## config.mk

```make
export PLATFORM = asap7
export DESIGN_NAME = spi_frame_responder_flat
export DESIGN_NICKNAME = d
export VERILOG_FILES = /design/src/rtl/spi_frame_responder_if.sv /design/src/rtl/spi_frame_responder.sv /design/src/flat_wrapper.sv
export SDC_FILE = /design/constraint.sdc
export NUM_CORES = 1
export LEC_CHECK = 0
export BUFFER_PORTS_ARGS = -buffer_cell BUFx3_ASAP7_75t_R
export CORE_UTILIZATION = 45
export CORNER = WC
export CTS_BUF_LIST = BUFx16f_ASAP7_75t_R
export DETAILED_ROUTE_END_ITERATION = 7
export PLACE_DENSITY = 0.68
export SLEW_MARGIN = 25
export SYNTH_ARGS = -nofsm -noshare
export SYNTH_HDL_FRONTEND = slang
export SYNTH_SLANG_ARGS = --single-unit
```

## constraint.sdc

```tcl
# times in ps, capacitances in fF
create_clock -name clk -period 390 [get_ports clk]
set_clock_uncertainty 5 [all_clocks]
set_input_delay 39 -clock clk [delete_from_list [all_inputs] [get_ports clk]]
set_output_delay 39 -clock clk [all_outputs]
set_load 5 [all_outputs]
```

## src/rtl/spi_frame_responder_if.sv

```systemverilog
// SPI pins and register-bus signals of the frame responder.
// The responder connects through the slave modport, the SPI master side through the master modport.
interface spi_frame_responder_if #(
    parameter int ADDR_WIDTH = 7,
    parameter int DATA_WIDTH = 8
);
    logic                  sck_i;
    logic                  sdi_i;
    logic                  cs_ni;
    logic                  sdo_o;
    logic                  sdo_oe;
    logic [ADDR_WIDTH-1:0] reg_addr;
    logic [DATA_WIDTH-1:0] reg_wdata;
    logic                  reg_we;
    logic                  reg_re;
    logic [DATA_WIDTH-1:0] reg_rdata;
    logic                  frame_err;

    modport slave (
        input  sck_i, sdi_i, cs_ni, reg_rdata,
        output sdo_o, sdo_oe, reg_addr, reg_wdata,
        output reg_we, reg_re, frame_err
    );

    modport master (
        output sck_i, sdi_i, cs_ni, reg_rdata,
        input  sdo_o, sdo_oe, reg_addr, reg_wdata,
        input  reg_we, reg_re, frame_err
    );
endinterface

```

## src/rtl/spi_frame_responder.sv

```systemverilog
// SPI mode-0 responder turning {R/W, addr, data} frames into register-bus strobes.
// All SPI pins are oversampled in the clk domain; nothing runs on SCK.
module spi_frame_responder #(
    parameter int ADDR_WIDTH  = 7,
    parameter int DATA_WIDTH  = 8,
    parameter int SYNC_STAGES = 2
) (
    input logic                 clk,
    input logic                 rst_n,
    spi_frame_responder_if.slave bus
);
    localparam int F  = 1 + ADDR_WIDTH + DATA_WIDTH;
    localparam int CW = $clog2(F + 1);
    localparam int RW = (ADDR_WIDTH > DATA_WIDTH - 1) ? ADDR_WIDTH : DATA_WIDTH - 1;
    localparam logic [CW-1:0] C_ADDR = CW'(ADDR_WIDTH);
    localparam logic [CW-1:0] C_LAST = CW'(F - 1);
    localparam logic [CW-1:0] C_MAX  = CW'(F);

    typedef enum logic [1:0] {
        S_IDLE,
        S_ADDR,
        S_DATA,
        S_DONE
    } state_t;

    state_t                r_state;
    state_t                w_state_nxt;
    logic [SYNC_STAGES-1:0] r_sck_s;
    logic [SYNC_STAGES-1:0] r_sdi_s;
    logic [SYNC_STAGES-1:0] r_cs_s;
    logic [SYNC_STAGES-1:0] r_vld;
    logic                  r_sck_p;
    logic                  r_cs_p;
    logic [CW-1:0]         r_cnt;
    logic                  r_extra;
    logic [RW-1:0]         r_rx;
    logic [DATA_WIDTH-1:0] r_tx;
    logic                  r_rw;
    logic [ADDR_WIDTH-1:0] r_addr;
    logic [DATA_WIDTH-1:0] r_wdata;
    logic                  r_we;
    logic                  r_re;
    logic                  r_re_d;
    logic                  r_err;
    logic                  r_sdo;

    logic                  w_sck;
    logic                  w_sdi;
    logic                  w_cs_n;
    logic                  w_rise;
    logic                  w_fall;
    logic                  w_cs_fall;
    logic [RW:0]           w_rx_nxt;
    logic                  w_we;
    logic                  w_re;
    logic                  w_err;
    logic                  w_addr_ld;

    assign w_sck     = r_sck_s[SYNC_STAGES-1];
    assign w_sdi     = r_sdi_s[SYNC_STAGES-1];
    assign w_cs_n    = r_cs_s[SYNC_STAGES-1];
    assign w_rise    = w_sck & ~r_sck_p;
    assign w_fall    = ~w_sck & r_sck_p;
    assign w_cs_fall = r_cs_p & ~w_cs_n;
    assign w_rx_nxt  = {r_rx, w_sdi};

    // Pin synchronizers; r_vld marks when the cs chain holds real samples.
    // The cs chain resets low so a frame already in progress at reset is never picked up.
    always_ff @(posedge clk or negedge rst_n) begin
        if (!rst_n) begin
            r_sck_s <= '0;
            r_sdi_s <= '0;
            r_cs_s  <= '0;
            r_vld   <= '0;
            r_sck_p <= 1'b0;
            r_cs_p  <= 1'b0;
        end else begin
            r_sck_s <= {r_sck_s[SYNC_STAGES-2:0], bus.sck_i};
            r_sdi_s <= {r_sdi_s[SYNC_STAGES-2:0], bus.sdi_i};
            r_cs_s  <= {r_cs_s[SYNC_STAGES-2:0], bus.cs_ni};
            r_vld   <= {r_vld[SYNC_STAGES-2:0], 1'b1};
            r_sck_p <= w_sck;
            r_cs_p  <= w_cs_n;
        end
    end

    // Frame state register.
    always_ff @(posedge clk or negedge rst_n) begin
        if (!rst_n) r_state <= S_IDLE;
        else        r_state <= w_state_nxt;
    end

    // Next state and strobe decisions; cs_n high always wins over SCK edges.
    always_comb begin
        w_state_nxt = r_state;
        w_we        = 1'b0;
        w_re        = 1'b0;
        w_err       = 1'b0;
        w_addr_ld   = 1'b0;
        unique case (r_state)
            S_IDLE: begin
                if (w_cs_fall) w_state_nxt = S_ADDR;
            end
            S_ADDR: begin
                if (w_cs_n) begin
                    w_state_nxt = S_IDLE;
                    w_err       = 1'b1;
                end else if (w_rise && r_cnt == C_ADDR) begin
                    w_addr_ld   = 1'b1;
                    w_re        = w_rx_nxt[ADDR_WIDTH];
                    w_state_nxt = S_DATA;
                end
            end
            S_DATA: begin
                if (w_cs_n) begin
                    w_state_nxt = S_IDLE;
                    w_err       = 1'b1;
                end else if (w_rise && r_cnt == C_LAST) begin
                    w_we        = ~r_rw;
                    w_state_nxt = S_DONE;
                end
            end
            S_DONE: begin
                if (w_cs_n) begin
                    w_state_nxt = S_IDLE;
                    w_err       = r_extra;
                end
            end
            default: w_state_nxt = S_IDLE;
        endcase
    end

    // Bit counter and detection of SCK edges beyond a complete frame.
    always_ff @(posedge clk or negedge rst_n) begin
        if (!rst_n) begin
            r_cnt   <= '0;
            r_extra <= 1'b0;
        end else begin
            if (w_cs_n)                      r_cnt <= '0;
            else if (w_rise && r_cnt != C_MAX) r_cnt <= r_cnt + 1'b1;
            if (r_state == S_IDLE)            r_extra <= 1'b0;
            else if (r_state == S_DONE && w_rise) r_extra <= 1'b1;
        end
    end

    // Receive/transmit shifting, address/data capture and registered strobes.
    always_ff @(posedge clk or negedge rst_n) begin
        if (!rst_n) begin
            r_rx    <= '0;
            r_tx    <= '0;
            r_rw    <= 1'b0;
            r_addr  <= '0;
            r_wdata <= '0;
            r_we    <= 1'b0;
            r_re    <= 1'b0;
            r_re_d  <= 1'b0;
            r_err   <= 1'b0;
            r_sdo   <= 1'b0;
        end else begin
            r_we   <= w_we;
            r_re   <= w_re;
            r_err  <= w_err;
            r_re_d <= r_re;
            if (w_rise && (r_state == S_ADDR || r_state == S_DATA))
                r_rx <= w_rx_nxt[RW-1:0];
            if (w_addr_ld) begin
                r_addr <= w_rx_nxt[ADDR_WIDTH-1:0];
                r_rw   <= w_rx_nxt[ADDR_WIDTH];
            end
            if (w_we) r_wdata <= w_rx_nxt[DATA_WIDTH-1:0];
            if (r_re_d)
                r_tx <= bus.reg_rdata;
            else if (r_state == S_DATA && w_fall)
                r_tx <= {r_tx[DATA_WIDTH-2:0], 1'b0};
            if (r_state != S_DATA) r_sdo <= 1'b0;
            else if (w_fall)       r_sdo <= r_rw & r_tx[DATA_WIDTH-1];
        end
    end

    assign bus.sdo_o     = r_sdo;
    assign bus.sdo_oe    = ~w_cs_n & r_vld[SYNC_STAGES-1];
    assign bus.reg_addr  = r_addr;
    assign bus.reg_wdata = r_wdata;
    assign bus.reg_we    = r_we;
    assign bus.reg_re    = r_re;
    assign bus.frame_err = r_err;
endmodule

```

## src/flat_wrapper.sv

```systemverilog
// flat-port wrapper written by rule: the top's interface ports become plain ports
module spi_frame_responder_flat 
#(
    parameter int ADDR_WIDTH  = 7,
    parameter int DATA_WIDTH  = 8,
    parameter int SYNC_STAGES = 2
)
  (clk, rst_n, bus_sck_i, bus_sdi_i, bus_cs_ni, bus_reg_rdata, bus_sdo_o, bus_sdo_oe, bus_reg_addr, bus_reg_wdata, bus_reg_we, bus_reg_re, bus_frame_err);
  spi_frame_responder_if #(.ADDR_WIDTH(ADDR_WIDTH), .DATA_WIDTH(DATA_WIDTH)) bus_i ();
  input logic clk;
  input logic rst_n;
  input wire logic [$bits(bus_i.sck_i)-1:0] bus_sck_i;
  input wire logic [$bits(bus_i.sdi_i)-1:0] bus_sdi_i;
  input wire logic [$bits(bus_i.cs_ni)-1:0] bus_cs_ni;
  input wire logic [$bits(bus_i.reg_rdata)-1:0] bus_reg_rdata;
  output wire logic [$bits(bus_i.sdo_o)-1:0] bus_sdo_o;
  output wire logic [$bits(bus_i.sdo_oe)-1:0] bus_sdo_oe;
  output wire logic [$bits(bus_i.reg_addr)-1:0] bus_reg_addr;
  output wire logic [$bits(bus_i.reg_wdata)-1:0] bus_reg_wdata;
  output wire logic [$bits(bus_i.reg_we)-1:0] bus_reg_we;
  output wire logic [$bits(bus_i.reg_re)-1:0] bus_reg_re;
  output wire logic [$bits(bus_i.frame_err)-1:0] bus_frame_err;
  assign bus_i.sck_i = bus_sck_i;
  assign bus_i.sdi_i = bus_sdi_i;
  assign bus_i.cs_ni = bus_cs_ni;
  assign bus_i.reg_rdata = bus_reg_rdata;
  assign bus_sdo_o = bus_i.sdo_o;
  assign bus_sdo_oe = bus_i.sdo_oe;
  assign bus_reg_addr = bus_i.reg_addr;
  assign bus_reg_wdata = bus_i.reg_wdata;
  assign bus_reg_we = bus_i.reg_we;
  assign bus_reg_re = bus_i.reg_re;
  assign bus_frame_err = bus_i.frame_err;
  spi_frame_responder #(.ADDR_WIDTH(ADDR_WIDTH), .DATA_WIDTH(DATA_WIDTH), .SYNC_STAGES(SYNC_STAGES)) u_core (.clk(clk), .rst_n(rst_n), .bus(bus_i));
endmodule
```

==> results of run 1 <==
==> Yosys cell counts (3+ instances only) <==
cell,n,area (µm²)
BUFx2,9,0.656
NAND2x1,6,0.525
AND3x1,16,1.40
DFFASRHQNx1,54,20.5
INVx1,42,1.84
AND4x1,10,1.02
AND2x2,10,0.875
OR3x1,3,0.262
NOR2x1,4,0.350
AOI21x1,23,2.68
AO32x1,3,0.350
OA211x2,9,1.05
AO21x1,8,0.700
OR5x1,9,1.05
==> how the worst max path moves through the flow <==
stage                                          endpoint  slack, ps  depth (start not counted)
detailed placement              u_core.r_rw$_DFFE_PN0P_         19                          4
global placement     u_core.bus.reg_addr[1]$_DFFE_PN0P_         17                          4
finish               u_core.bus.reg_addr[1]$_DFFE_PN0P_         13                          4
global route         u_core.bus.reg_addr[6]$_DFFE_PN0P_          7                          4
CTS                  u_core.bus.reg_addr[1]$_DFFE_PN0P_         16                          4
floorplan           u_core.bus.reg_wdata[0]$_DFFE_PN0P_          9                          4
==> worst register-to-register path, delay by kind of cell (launching register included) <==
family | cells | stage delay (ps)
AOI/OAI and AO/OA | 1 | 21
buffers and inverters | 1 | 40
DFF | 1 | 109
and+or+nand+nor | 2 | 168
==> timing repair <==
item / 4_1_cts / 5_1_grt
endpoints found under the setup margin: 0 / 0
endpoints found under the hold margin: 11 / 0
setup buffers: 0 / 0
hold buffers: 5 / 0
gates resized for setup: 0 / 0
==> sequential cells by signal, indices dropped and copies added (netlist names), 2 cells and up <==
| name | count |
|---|---|
| u_core.r_sdi_s | 2 |
| u_core.bus.reg_wdata | 8 |
| u_core.r_state | 2 |
| u_core.r_cs_s | 2 |
| u_core.r_tx | 8 |
| u_core.bus.reg_addr | 7 |
| u_core.r_cnt | 5 |
| u_core.r_sck_s | 2 |
| u_core.r_vld | 2 |
| u_core.r_rx | 7 |
==> per-layer routing <==
| layer | vias up | part of all wire (%) | GRT usage [%] | routed length, µm |
|---|---|---|---|---|
| M2 | 1315 | 41 | 14.9 | 236 |
| M5 | 0 | 2.8 | 1.91 | 16 |
| M1 | 913 | - | - | - |
| M4 | 22 | 8.3 | 2.34 | 48 |
| M7 | - | 0 | 0 | 0 |
| M3 | 109 | 48 | 11.8 | 276 |
| M6 | 0 | 0 | 0 | 0 |
==> cell families after synthesis <==
family / count (synthesis)
compound gates: 47
xor+xnor: 4
buf+inv: 55
flops: 54
other cells: 1
simple gates: 64
==> power by group through the flow <==
stage | Combinational (mW) | Clock [mW] | Sequential [mW]
after global routing | 0.0270 | 0.122 | 0.110
after floorplan | 0.0164 | 0 | 0.108
after global placement | 0.0230 | 0 | 0.110
final | 0.0253 | 0.117 | 0.109
after detailed placement | 0.0245 | 0 | 0.110
after CTS | 0.0252 | 0.118 | 0.109
==> final cells by class <==
| type | instances | area, µm² | share of cell area (%) |
|---|---|---|---|
| Clock buffer | 5 | 1.60 | 3.51 |
| Tap cell | 64 | 1.87 | 4.09 |
| Clock inverter | 3 | 0.175 | 0.383 |
| Sequential cell | 54 | 20.5 | 44.8 |
| Inverter | 43 | 1.91 | 4.18 |
| Multi-Input combinational cell | 115 | 12.1 | 26.6 |
| Tie cell | 55 | 2.41 | 5.27 |
| Timing Repair Buffer | 57 | 5.09 | 11.1 |
==> metrics by stage <==
step,area (µm²),hold slack (ps)
2_1_floorplan,37.9,5.75
3_3_place_gp,43.0,38.7
3_5_place_dp,43.5,37.8
4_1_cts,45.7,1.94
5_1_grt,45.7,1.21
6_report,45.7,1.38
==> results.sh, run 1 <==
export IMPL_outcome="finished clean"
export IMPL_clkTransAtPathRegs_ps=19
export IMPL_dpl_cell_count=383
export IMPL_hold_viol=0
export IMPL_drt_total_wl_um=578
export IMPL_post_route_min_period_ps=377
export IMPL_max_freq_ghz=2.66
export IMPL_cpMostUsedCell="OR5x1"
export IMPL_max_slew_margin_pct=54.8
export IMPL_htree_levels=2
export IMPL_min_path_type="input pin to flip-flop"
export IMPL_reg2reg_depth=4
export IMPL_start_util_pct=46.5
export IMPL_overflow=0
export IMPL_io_pins=33
export IMPL_routedWlPerCell_um=1.46
export IMPL_die_area_um2=119
export IMPL_finalSetupTns_ps=0
export IMPL_cts_sinks=54
export IMPL_critPathLaunchType="flip-flop"
export IMPL_fin_crit_sh_pct=96.6
export IMPL_grt_use_total_pct=6.27
export IMPL_critPathBufInv=1
export IMPL_cpLargestDelayFamily="simple AND/OR/NAND/NOR gates"
export IMPL_irDropWorstVdd_mv=2.80
export IMPL_p_int_mw=0.179
export IMPL_cp_slowest_cell="DFFASRHQNx1"
export IMPL_layout_setup_ws_ps=13.4
export IMPL_first_pass_iters=3
export IMPL_fillers=414
export IMPL_synth_comb_area_leader="simple AND/OR/NAND/NOR gates"
export IMPL_dp_hpwl_um=430
export IMPL_async_flop_share_pct=100
export IMPL_crit_arrival_ps=394
export IMPL_drtIter0Drc=86
export IMPL_synth_simple_area_share_pct=17.7
export IMPL_synth_compound_area_share_pct=14.7
export IMPL_drc_errors=0
export IMPL_worstSetupEndpointType="flip-flop"
export IMPL_drive_above_1_share_pct=27.7
export IMPL_seq_power_share_pct=43.3
export IMPL_synth_xor_area_share_pct=1.80
export IMPL_max_stage_delay_ps=109
export IMPL_drv_slew=0
export IMPL_grt_max_degree=24
export IMPL_cts_tree="built"
export IMPL_p_leak_nw=519
export IMPL_synth_main_ff_cell="DFFASRHQNx1"
export IMPL_die_width_um=10.9
export IMPL_p_sw_mw=0.0711
export IMPL_synth_seq_cells=54
export IMPL_crit_type="flip-flop to flip-flop"
export IMPL_dp_slack_ps=18.6
export IMPL_cts_made_buffers=5
export IMPL_combPwrFrac_pct=10.1
export IMPL_grt_setup_unrepaired="false"
export IMPL_p_per_area_mw_per_mm2=5490
export IMPL_worstMarginPinSlew_ps=145
export IMPL_rows=32
export IMPL_rr_startpoint="u_core.r_sck_s[1]$_DFF_PN0_"
export IMPL_critPathMaxFanout=9
export IMPL_cts_root_buffer="BUFx16f"
export IMPL_worstHoldStart="bus_sdi_i"
export IMPL_area_growth_pct=28.5
export IMPL_swShare_pct=28.4
export IMPL_yosys_warnings=1
export IMPL_synth_cell_type_count=27
export IMPL_antenna_cells=0
export IMPL_drv_cap=0
export IMPL_ant_nets=0
export IMPL_worstHoldPathCells=2
export IMPL_crit_chain="OR5x1 > OR5x1 > BUFx6f > AOI21x1"
export IMPL_gp_congestion=0.544
export IMPL_mostFrequentLayoutCell="TIEHIx1"
export IMPL_io_buffer_count=32
export IMPL_core_um2=76.5
export IMPL_p_total_mw=0.251
export IMPL_mostFrequentLayoutCells="TIEHIx1 (55), DFFASRHQNx1 (54), INVx1 (42)"
export IMPL_vias=2359
export IMPL_synth_cells=225
export IMPL_pwr_share_clk_pct=46.6
export IMPL_die_height_um=10.9
export IMPL_viasPerCell=5.96
export IMPL_r2r_setup_slack_ps=13
export IMPL_clkLatencyLatePin_ps=57
export IMPL_grt_pass1_vias=2116
export IMPL_grt_pass1_wl_um=987
export IMPL_syn_avg_cell_area_um2=0.158
export IMPL_final_cells=396
export IMPL_whs_endpoint="u_core.r_sdi_s[0]$_DFF_PN0_"
export IMPL_cts_buffer_depth=2
export IMPL_crit_start="u_core.r_sck_s[1]$_DFF_PN0_"
export IMPL_fin_util_pct=59.7
export IMPL_synthAdderAreaFrac_pct=0
export IMPL_regToRegEndpoint="u_core.bus.reg_addr[1]$_DFFE_PN0P_"
export IMPL_setup_viol=0
export IMPL_finalNetCount=344
export IMPL_syn_area_um2=35.5
export IMPL_cp_required_ps=408
export IMPL_yosysSeqAreaShare_pct=57.6
Power figures use the tool's default switching activity.
==> inputs of run 2 (changes only) <==
PLACE_DENSITY = 0.72   (was 0.68)
==> results.sh, run 2 (synthesized netlist as in run 1, its figures left out) <==
export IMPL_outcome="finished clean"
export IMPL_grt_setup_unrepaired="false"
export IMPL_drv_slew=0
export IMPL_cts_made_buffers=5
export IMPL_mostFrequentLayoutCells="TIEHIx1 (55), DFFASRHQNx1 (54), INVx1 (42)"
export IMPL_max_slew_margin_pct=54.9
export IMPL_drt_total_wl_um=578
export IMPL_ant_nets=0
export IMPL_clkLatencyLatePin_ps=59
export IMPL_cts_tree="built"
export IMPL_fin_crit_sh_pct=95.7
export IMPL_crit_arrival_ps=329
export IMPL_fillers=413
export IMPL_dp_hpwl_um=436
export IMPL_setup_viol=0
export IMPL_wl_m4_um=44
export IMPL_p_int_mw=0.179
export IMPL_p_sw_mw=0.0716
export IMPL_seq_power_share_pct=43.2
export IMPL_cts_buffer_depth=2
export IMPL_overflow=0
export IMPL_crit_type="flip-flop to output pin"
export IMPL_multi_input_area_um2=12.1
export IMPL_die_height_um=10.9
export IMPL_worstSetupEndpointType="output pin"
export IMPL_mostFrequentLayoutCell="TIEHIx1"
export IMPL_grt_pass1_wl_um=1010
export IMPL_drc_errors=0
export IMPL_seq_area_um2=20.5
export IMPL_core_um2=76.5
export IMPL_drive_above_1_share_pct=26.6
export IMPL_die_area_um2=119
export IMPL_holdBufCountCts=4
export IMPL_gp_congestion=0.524
export IMPL_final_cells=391
export IMPL_post_cts_setup_buffers=0
export IMPL_htree_levels=2
export IMPL_max_freq_ghz=2.68
export IMPL_cts_sinks=54
export IMPL_top_layer="M5"
export IMPL_route_m3_wl_um=277
export IMPL_dpl_cell_count=379
export IMPL_viasPerCell=6.04
export IMPL_irDropWorstVdd_mv=2.61
export IMPL_fin_util_pct=59.3
export IMPL_die_width_um=10.9
export IMPL_drtIter0Drc=35
export IMPL_hold_viol=0
export IMPL_vias=2362
export IMPL_rows=32
export IMPL_io_buffer_count=32
export IMPL_dp_slack_ps=23.6
export IMPL_finalSetupTns_ps=0
export IMPL_m2Wirelength_um=239
export IMPL_grt_max_degree=22
export IMPL_cts_root_buffer="BUFx16f"
export IMPL_grt_use_total_pct=6.38
export IMPL_area_growth_pct=27.6
export IMPL_post_route_min_period_ps=373
export IMPL_critPathMaxFanout=11
export IMPL_cp_required_ps=346
export IMPL_io_pins=33
export IMPL_combPwrFrac_pct=9.9
export IMPL_finalNetCount=339
export IMPL_ctsResizeCount=0
export IMPL_p_leak_nw=516
export IMPL_min_path_type="input pin to flip-flop"
export IMPL_critPathLaunchType="flip-flop"
export IMPL_worstMarginPinSlew_ps=144
export IMPL_start_util_pct=46.5
export IMPL_pwr_share_clk_pct=46.9
export IMPL_grt_pass1_vias=2217
export IMPL_drv_cap=0
export IMPL_swShare_pct=28.5
export IMPL_antenna_cells=0
export IMPL_layout_setup_ws_ps=16.6
export IMPL_routedWlPerCell_um=1.48
export IMPL_first_pass_iters=3
export IMPL_clkTransAtPathRegs_ps=18
export IMPL_p_per_area_mw_per_mm2=5540
run 2: changes by cell type in the layout (fill, tap and decap cells not counted):
cell,delta
INVx4,+1
BUFx12f,-1
INVx2,-1
BUFx12,+1
BUFx2,-6
BUFx6f,+1
run 2: layer usage:
metal	GRT usage (%)	vias to the layer above
M1	-	903
M2	15.1	1317
M3	12.2	120
M4	2.01	22
M5	2.01	0
M6	0	0
M7	0	-
run 2: power groups by stage:
stage	registers, mW	clock network (mW)	logic, mW
after floorplan	0.108	0	0.0164
after global placement	0.110	0	0.0226
after detailed placement	0.110	0	0.0242
after CTS	0.109	0.119	0.0248
after global routing	0.109	0.123	0.0266
final	0.109	0.118	0.0249
run 2: final timing paths:
kind	startpoint	end	slack, ps	depth (start not counted)
max	u_core.r_cs_s[1]$_DFF_PN0_	bus_sdo_oe	17	4
min	bus_cs_ni	u_core.r_cs_s[0]$_DFF_PN0_	2	2
max reg2reg	u_core.r_cnt[1]$_DFFE_PN0P_	u_core.bus.reg_wdata[7]$_DFFE_PN0P_	20	6
min reg2reg	u_core.r_sdi_s[0]$_DFF_PN0_	u_core.r_sdi_s[1]$_DFF_PN0_	60	1
max in group asynchronous	rst_n	u_core.bus.reg_wdata[7]$_DFFE_PN0P_	280	3
min in group asynchronous	rst_n	u_core.r_vld[0]$_DFF_PN0_	3	2
run 2: layout make-up:
class	instances	area share (%)
clock buffers	5	3.53
clock inverters	3	0.450
inverters	43	4.21
multi-input cells	115	26.8
flip-flops and latches	54	45.1
well taps	64	4.11
tie cells	55	5.30
repair buffers	52	10.5
run 2: critical path, cell delays in order, from the launching register on:
cell	delay, ps
DFFASRHQNx1	134
INVx1	33
BUFx2	44
NOR2x1	21
BUFx3	37
run 2: metrics by stage:
stage          hold WS, ps  area (µm²)  total power [mW]
3_5_place_dp          38.9        43.3             0.134
2_1_floorplan         5.75        37.9             0.125
4_1_cts               2.17        45.4             0.253
6_report              2.03        45.4             0.251
3_3_place_gp          38.6        42.8             0.133
5_1_grt               1.62        45.4             0.258
==> inputs of run 3 (changes only) <==
CORE_ASPECT_RATIO = 2   (was unset)
==> results.sh, run 3 (synthesized netlist as in run 1, its figures left out) <==
export IMPL_dp_slack_ps=13.4
export IMPL_layout_setup_ws_ps=13.8
export IMPL_max_slew_margin_pct=38.0
export IMPL_drv_cap=0
export IMPL_die_height_um=14.6
export IMPL_drtIter0Drc=62
export IMPL_drive_above_1_share_pct=26.6
export IMPL_r2r_setup_slack_ps=14
export IMPL_route_m3_wl_um=330
export IMPL_core_um2=77.1
export IMPL_dp_hpwl_um=451
export IMPL_cts_root_buffer="BUFx16f"
export IMPL_crit_type="flip-flop to flip-flop"
export IMPL_whs_endpoint="u_core.r_cs_s[0]$_DFF_PN0_"
export IMPL_design_area_um2=45.8
export IMPL_rows=46
export IMPL_worstSetupEndpointType="flip-flop"
export IMPL_cp_slowest_cell="DFFASRHQNx1"
export IMPL_clkLatencyLatePin_ps=57
export IMPL_routedWlPerCell_um=1.42
export IMPL_reg2reg_depth=4
export IMPL_irDropWorstVdd_mv=3.96
export IMPL_die_width_um=8.28
export IMPL_cpLargestDelayFamily="flip-flops"
export IMPL_fillers=413
export IMPL_p_per_area_mw_per_mm2=5400
export IMPL_worstMarginPinSlew_ps=198
export IMPL_first_pass_iters=3
export IMPL_finalSetupTns_ps=0
export IMPL_htree_levels=2
export IMPL_drc_errors=0
export IMPL_overflow=0
export IMPL_grt_pass1_wl_um=994
export IMPL_fin_crit_sh_pct=96.5
export IMPL_worstHoldStart="bus_cs_ni"
export IMPL_regToRegEndpoint="u_core.r_state[0]$_DFFE_PN0P_"
export IMPL_die_area_um2=121
export IMPL_post_route_min_period_ps=376
export IMPL_grt_setup_unrepaired="false"
export IMPL_cts_buffer_depth=2
export IMPL_mostFrequentLayoutCells="TIEHIx1 (55), DFFASRHQNx1 (54), INVx1 (42)"
export IMPL_critPathLaunchType="flip-flop"
export IMPL_io_buffer_count=32
export IMPL_rr_startpoint="u_core.r_state[0]$_DFFE_PN0P_"
export IMPL_finalNetCount=340
export IMPL_clkTransAtPathRegs_ps=16
export IMPL_antenna_cells=0
export IMPL_outcome="finished clean"
export IMPL_m2Wirelength_um=202
export IMPL_cts_made_buffers=5
export IMPL_drv_slew=0
export IMPL_cts_tree="built"
export IMPL_wl_m4_um=40
export IMPL_min_path_type="input pin to flip-flop"
export IMPL_critPathBufInv=1
export IMPL_hold_viol=0
export IMPL_grt_use_total_pct=6.38
export IMPL_ant_nets=0
export IMPL_fin_hold_ws_ps=2.85
export IMPL_worstHoldPathCells=2
export IMPL_p_leak_nw=507
export IMPL_critPathMaxFanout=11
export IMPL_crit_chain="INVx1 > AND3x1 > AO32x1 > AO21x1"
export IMPL_vias=2321
export IMPL_setup_viol=0
export IMPL_start_util_pct=46.1
export IMPL_viasPerCell=5.54
export IMPL_mostFrequentLayoutCell="TIEHIx1"
export IMPL_crit_arrival_ps=399
export IMPL_max_freq_ghz=2.66
export IMPL_cts_sinks=54
export IMPL_gp_congestion=0.492
export IMPL_io_pins=33
export IMPL_p_total_mw=0.247
export IMPL_max_stage_delay_ps=111
export IMPL_postPlaceCellArea_um2=43.8
export IMPL_area_growth_pct=28.9
export IMPL_grt_max_degree=55
export IMPL_grt_pass1_vias=2254
export IMPL_cp_required_ps=412
export IMPL_drt_total_wl_um=593
==> run 3: cell types whose count changed in the layout (fill, tap and decap cells not counted), sizes merged <==
cell  before  now
BUF       57   58
INV       46   45
==> run 3: repair_timing <==
item,CTS,global route
hold endpoints to repair,3,0
hold buffers,3,0
resized for setup,0,0
setup endpoints to repair,0,4
setup buffers,0,1
==> run 3: stage by stage <==
stage,util [%],instances
2_1_floorplan,-,279
4_1_cts,59.3,418
3_5_place_dp,56.7,408
6_report,59.4,419
5_1_grt,59.4,419
3_3_place_gp,56.7,408
==> run 3: worst max path at each step <==
stage	start	end	cells past startpoint
CTS	u_core.r_cnt[1]$_DFFE_PN0P_	u_core.bus.reg_wdata[2]$_DFFE_PN0P_	6
finish	u_core.r_state[0]$_DFFE_PN0P_	u_core.r_state[0]$_DFFE_PN0P_	4
global route	u_core.r_sck_p$_DFF_PN0_	u_core.bus.reg_wdata[2]$_DFFE_PN0P_	5
floorplan	u_core.r_state[1]$_DFFE_PN0P_	u_core.bus.reg_wdata[0]$_DFFE_PN0P_	4
global placement	u_core.r_cnt[1]$_DFFE_PN0P_	u_core.bus.reg_wdata[3]$_DFFE_PN0P_	6
detailed placement	u_core.r_cnt[1]$_DFFE_PN0P_	u_core.bus.reg_wdata[2]$_DFFE_PN0P_	6
==> run 3: report_power, final <==
group | switching, mW | internal [mW]
sequential | 0.0111 | 0.0976
clock | 0.0439 | 0.0705
combinational | 0.0141 | 0.00959
==> run 3: worst register-to-register path: cells and delay by family, from the launching register on <==
kind            cells  stage delay [ps]
flops               1              111
simple gates        1               87
buf+inv             1               69
compound gates      2               75
==> run 3: cell type report <==
type / instances / area [µm²] / area share (%)
Tap cell: 92 / 2.68 / 5.86
Multi-Input combinational cell: 115 / 12.1 / 26.5
Tie cell: 55 / 2.41 / 5.25
Inverter: 43 / 1.91 / 4.17
Clock inverter: 2 / 0.131 / 0.286
Clock buffer: 5 / 1.60 / 3.50
Timing Repair Buffer: 53 / 4.46 / 9.74
Sequential cell: 54 / 20.5 / 44.7
==> run 3: layer usage <==
layer  vias up  global-route usage (%)  share of wire, %
M1         904                       -                 -
M3          91                    14.3                56
M6           0                       0                 0
M5           0                    2.09               3.4
M2        1303                    12.7                34
M7           -                       0                 0
M4          23                    1.81               6.7
